**src/rtl/id_scoreboard_ctrl.sv**
```systemverilog
// Decode-stage hazard controller with a per-register pending-write scoreboard.
// Owns the ID valid/ready handshake, the held destination, flush and scoreboard clear.
module id_scoreboard_ctrl #(
    parameter int NUM_SRC       = 3,
    parameter int NUM_WB        = 2,
    parameter int GRP_W         = 2,
    parameter int IDX_W         = 5,
    parameter int CNT_W         = 2,
    parameter int GROUP_INVALID = 0,
    parameter int GROUP_ZERO    = 1
) (
    input  logic                     clk,
    input  logic                     rst,
    input  logic                     IF_valid,
    output logic                     ready,
    output logic                     valid,
    input  logic                     EX_ready,
    input  logic [NUM_SRC*GRP_W-1:0] src_group,
    input  logic [NUM_SRC*IDX_W-1:0] src_index,
    input  logic [GRP_W-1:0]         rd_group,
    input  logic [IDX_W-1:0]         rd_index,
    input  logic [NUM_WB-1:0]        wb_valid,
    input  logic [NUM_WB*GRP_W-1:0]  wb_group,
    input  logic [NUM_WB*IDX_W-1:0]  wb_index,
    input  logic                     flush,
    input  logic                     sb_clear,
    output logic [GRP_W-1:0]         held_rd_group,
    output logic [IDX_W-1:0]         held_rd_index,
    output logic                     stall_raw,
    output logic                     sb_err
);

    localparam int REG_W = GRP_W + IDX_W;
    localparam int NREG  = 1 << REG_W;
    localparam int SUM_W = CNT_W + $clog2(NUM_WB + 1) + 1;
    localparam logic [SUM_W-1:0] CMAX   = SUM_W'((1 << CNT_W) - 1);
    localparam logic [GRP_W-1:0] G_INV  = GRP_W'(GROUP_INVALID);
    localparam logic [GRP_W-1:0] G_ZERO = GRP_W'(GROUP_ZERO);

    function automatic logic is_trk(input logic [REG_W-1:0] r);
        logic [GRP_W-1:0] g;
        logic [IDX_W-1:0] i;
        g = r[REG_W-1 -: GRP_W];
        i = r[IDX_W-1:0];
        return (g != G_INV) && !((g == G_ZERO) && (i == '0));
    endfunction

    logic             valid_q, valid_d;
    logic [REG_W-1:0] held_q, held_d;
    logic             err_q, err_d;
    logic [CNT_W-1:0] cnt_q [NREG];
    logic [CNT_W-1:0] cnt_d [NREG];

    logic [REG_W-1:0] src_a [NUM_SRC];
    logic [REG_W-1:0] wb_a  [NUM_WB];
    logic [REG_W-1:0] rd_a;
    logic             src_hazard;
    logic             rd_sat;
    logic             dispatch;
    logic             accept;
    logic             held_trk;

    always_comb begin
        for (int k = 0; k < NUM_SRC; k++) begin
            src_a[k] = {src_group[k*GRP_W +: GRP_W], src_index[k*IDX_W +: IDX_W]};
        end
        for (int j = 0; j < NUM_WB; j++) begin
            wb_a[j] = {wb_group[j*GRP_W +: GRP_W], wb_index[j*IDX_W +: IDX_W]};
        end
    end

    assign rd_a     = {rd_group, rd_index};
    assign held_trk = is_trk(held_q);

    // Held-slot match covers the write that has not yet been counted.
    always_comb begin
        src_hazard = 1'b0;
        for (int k = 0; k < NUM_SRC; k++) begin
            if (is_trk(src_a[k]) &&
                ((cnt_q[src_a[k]] != '0) || (valid_q && (held_q == src_a[k])))) begin
                src_hazard = 1'b1;
            end
        end
    end

    always_comb begin
        rd_sat = 1'b0;
        if (is_trk(rd_a)) begin
            rd_sat = (SUM_W'(cnt_q[rd_a]) + SUM_W'(valid_q && (held_q == rd_a))) >= CMAX;
        end
    end

    assign dispatch  = valid_q & EX_ready & ~flush;
    assign ready     = (~valid_q | EX_ready) & ~src_hazard & ~rd_sat & ~flush & ~sb_clear;
    assign accept    = ready & IF_valid;
    assign stall_raw = src_hazard & IF_valid;

    always_comb begin
        if (flush || sb_clear) begin
            valid_d = 1'b0;
        end else if (accept) begin
            valid_d = 1'b1;
        end else if (dispatch) begin
            valid_d = 1'b0;
        end else begin
            valid_d = valid_q;
        end
        held_d = accept ? rd_a : held_q;
    end

    // Increment and all releases of an entry are summed; an over-release clamps to zero.
    always_comb begin
        logic [SUM_W-1:0] cur;
        logic [SUM_W-1:0] dec;
        err_d = err_q;
        cur   = '0;
        dec   = '0;
        for (int e = 0; e < NREG; e++) begin
            cur = SUM_W'(cnt_q[e]) +
                  SUM_W'(dispatch && held_trk && (held_q == REG_W'(e)));
            dec = '0;
            for (int j = 0; j < NUM_WB; j++) begin
                dec = dec + SUM_W'(wb_valid[j] && is_trk(wb_a[j]) &&
                                   (wb_a[j] == REG_W'(e)));
            end
            if (dec > cur) begin
                cnt_d[e] = '0;
                err_d    = 1'b1;
            end else begin
                cnt_d[e] = CNT_W'(cur - dec);
            end
            if (sb_clear) begin
                cnt_d[e] = '0;
            end
        end
    end

    always_ff @(posedge clk or posedge rst) begin
        if (rst) begin
            valid_q <= 1'b0;
            held_q  <= {G_INV, {IDX_W{1'b0}}};
            err_q   <= 1'b0;
            for (int e = 0; e < NREG; e++) begin
                cnt_q[e] <= '0;
            end
        end else begin
            valid_q <= valid_d;
            held_q  <= held_d;
            err_q   <= err_d;
            cnt_q   <= cnt_d;
        end
    end

    assign valid         = valid_q;
    assign held_rd_group = held_q[REG_W-1 -: GRP_W];
    assign held_rd_index = held_q[IDX_W-1:0];
    assign sb_err        = err_q;

endmodule

```
**config.mk**
```make
export PLATFORM = asap7
export DESIGN_NAME = id_scoreboard_ctrl
export DESIGN_NICKNAME = d
export VERILOG_FILES = /design/src/rtl/id_scoreboard_ctrl.sv
export SDC_FILE = /design/constraint.sdc
export NUM_CORES = 2
export LEC_CHECK = 0
export ABC_AREA = 1
export BUFFER_PORTS_ARGS = -buffer_cell BUFx3_ASAP7_75t_R
export CAP_MARGIN = 20
export CORE_ASPECT_RATIO = 0.5
export CORE_UTILIZATION = 65
export CORNER = TC
export CTS_CLUSTER_DIAMETER = 50
export DETAILED_ROUTE_END_ITERATION = 8
export PLACE_DENSITY = 0.92
export SLEW_MARGIN = 20
export SYNTH_ARGS = -nofsm -noshare
export SYNTH_HDL_FRONTEND = slang
export SYNTH_SLANG_ARGS = --single-unit
```
**constraint.sdc**
```tcl
# times in ps, capacitances in fF
create_clock -name clk -period 1365 [get_ports clk]
set_input_delay 68.25 -clock clk [delete_from_list [all_inputs] [get_ports clk]]
set_output_delay 68.25 -clock clk [all_outputs]
set_load 5 [all_outputs]
```
==> impl_results.md <==
* Status: finished clean
* Final WS setup at 640.4 ps
* Fin crit period at 724.6 ps
* Register area share after synthesis at 0.1638
* CTS HTree Levels at 1
* Crit Path Max Fanout at 66
* CTS tree: done
* Max-slew violations at 0
* RePlAce Congestion at 0.7570
* Final HPWL DP at 11710 um
* Worst skew pair latency at 89 ps
* Clock sink count at roughly 200
* Largest net degree at the start of global routing at 88
* Cell taking the most area after synthesis: DFFASRHQNx1
* Hold Path Class: input port to flop
* Vias in the first global route at 34600
* Total Die Area at roughly 830 um2
* Crit-path cells: BUFx3 > INVx3 > BUFx3 > AO21x1 > AO21x1 > AO21x1 > AND2x2 > AO21x1 > OAI21x1 > NOR2x1 > OAI21x1 > NOR3x1 > BUFx3
* DRT antenna net count at 0
* Setup Skew at 7.288 ps
* Grt ovf at 0
* Setup CP Type: input port to output pin
* Syn Area/Cell at ~0.11 um2
* Finished Cell Area at 480.4 um2
* Asr flop ratio synth at 1.000
* Via count at 39530
* Commonest cells after routing, fill and taps aside: NAND2x1, INVx1, NOR2x1
* Die height at 20.91 um
* DR pass1 iterations at 5
* Slew @ Worst Pin at 274.2 ps
* Register Area at about 76 um2
* Fin. Hold Viols at 0
* Max_slew headroom at 0.1431
* Synth-to-layout area growth at 3.298%
* Commonest non-fill, non-tap cell in the layout: NAND2x1
* Post-CTS setup buffer count at 0
* Max IR drop VDD at 1.310 mV
* Setup crit end kind: output pin
* RSZ-0062 raised after global routing: no
* CP Data Arrival Time at 656 ps
* Fin nets at 4429
* Placed cell area at 473.2 um2
* Port buffer count at 60
* Root Buffer: BUFx8
* Share of layout cells above drive strength 1 at 0.1848
* Site row count at 69
* Fmax at 1.380 GHz
* # DRC at 0
* CP Launch Type: input port
* Clock transition at the registers of the reported paths at ~17 ps
* Number of synthesis warnings at 1
* Crit path largest cell delay at 83 ps
* Wire length per cell at 3.270 um
* CORE AREA at 704.2 um2
* Pwr dens at 911.0 nW/um2
* Fin Setup TNS at 0 ps
* Max-cap viol count at 0
* GRT Overall Usage at 0.2075
* First-pass GRT wire length at between 20000 and 25000 um
* Initial Utilization at 0.6604
* Largest cells by area after synthesis: DFFASRHQNx1, NAND2x1, NOR2x1, XOR2x2, OAI21x1
* Leakage power at 420.1 nW
* Setup WS pre-CTS at 675.4 ps
* Top-area cell type share of the netlist area at 0.1638
* WL final at 14730 um
* Num CTS Buffers at 14
* Synthesized cell area at 465.1 um2
* WP data required at 1297 ps
* Die width at roughly 40 um
* Ant. Diodes at 0
* Tcrit/Tclk final at 0.5308
* Multi-input gate area at 349.4 um2
* Mapped Cells at 4184
* Synth unique cells at 47
* Number of synthesized register bits at 201
* # setup viols final at 0
* Drt first-iter violations at 1073
* Fin Hold WS at 4.180 ps
* Fillers at 3183
* CTS max path bufs at 3
* Vias per Instance at about 9
* CP most frequent cell: AO21x1
* Top FF cell, synth: DFFASRHQNx1
* Slowest CP cell: BUFx3
* IO Pins at 61
-- cell usage after synthesis (3+ instances only) --
library cell	instances
AND2x2	191
AND3x1	172
AND4x1	36
AO21x1	244
AO221x1	9
AO22x1	25
AO32x1	10
AOI211x1	16
AOI21x1	243
AOI221x1	7
AOI22x1	23
BUFx2	141
BUFx3	10
BUFx4f	4
BUFx6f	4
DFFASRHQNx1	201
FAx1	55
INVx1	588
INVx2	12
MAJx2	15
NAND2x1	645
NAND2x2	14
NAND3x1	145
NOR2x1	517
NOR2x2	11
NOR3x1	58
OA211x2	34
OA21x2	93
OA22x2	3
OAI21x1	256
OR2x2	26
OR3x1	54
OR4x1	24
XNOR2x2	82
XOR2x2	201
-- metrics by stage --
step	util	std cells	power [mW]
after detailed placement	0.6720	4474	0.2848
after floorplan	-	4384	0.2555
after global routing	0.6822	4503	0.4421
after CTS	0.6795	4496	0.4266
after global placement	0.6720	4474	0.2826
final	0.6822	4503	0.4376
-- registers in the layout, summed over array words and instances, names as in the netlist --
signal,flops
cnt_q,192
held_q,7
sb_err,1
valid,1
-- report_power, final --
group | leakage [nW] | total [mW] | switching [mW] | internal (mW)
sequential | 28.4 | 0.112 | 0.0113 | 0.101
clock | 7.76 | 0.146 | 0.0707 | 0.0754
combinational | 384 | 0.180 | 0.124 | 0.0554
total | 420 | 0.438 | 0.206 | 0.232
-- worst paths after layout --
check	startpoint	endpoint	slack [ps]	depth (start not counted)
setup / recovery	rd_index[0]	ready	640	13
setup reg to reg	held_q[5]	sb_err	647	18
hold / removal	flush	valid	4	3
hold reg to reg	cnt_q[190]	cnt_q[190]	73	1
max in group asynchronous	rst	cnt_q[137]	1118	7
min in group asynchronous	rst	cnt_q[174]	21	4
-- layout make-up --
class | count | share of cell area
clock inverters | 1 | 0.0007284
well taps | 173 | 0.01050
repair buffers | 84 | 0.01791
tie cells | 201 | 0.01830
inverters | 605 | 0.05630
flip-flops and latches | 201 | 0.1586
clock buffers | 21 | 0.01029
multi-input cells | 3217 | 0.7274
-- worst max-delay path, delay by kind of cell --
kind,cells,cell delay [ps]
buf+inv,4,253
simple gates,3,96
compound gates,6,145
-- kinds of logic (layout without fill, tap and decap cells) --
logic type / after synthesis / count (layout) / synth area share
adder cells (fa/ha/maj): 70 / 70 / 0.02837
other: 1 / 201 / 0.00009405
XOR/XNOR: 284 / 284 / 0.09797
AO/OA/AOI/OAI: 966 / 966 / 0.2307
buffers and inverters: 765 / 711 / 0.08471
flip-flops: 201 / 201 / 0.1638
AND/OR/NAND/NOR: 1897 / 1897 / 0.3943
-- what timing repair did --
item | CTS | global route
resized for setup | 0 | 0
endpoints found under the hold margin | 0 | 11
hold buffers | 0 | 2
-- per-layer routing --
layer  wire, um  track usage  vias up
M6          252      0.01684       13
M5          686      0.05400      153
M3         6259       0.3753     4750
M7           30     0.003946        -
M4         3896       0.1817      848
M2         3600       0.4056    20310
M1            -            -    13450
Power figures use the tool's default switching activity.
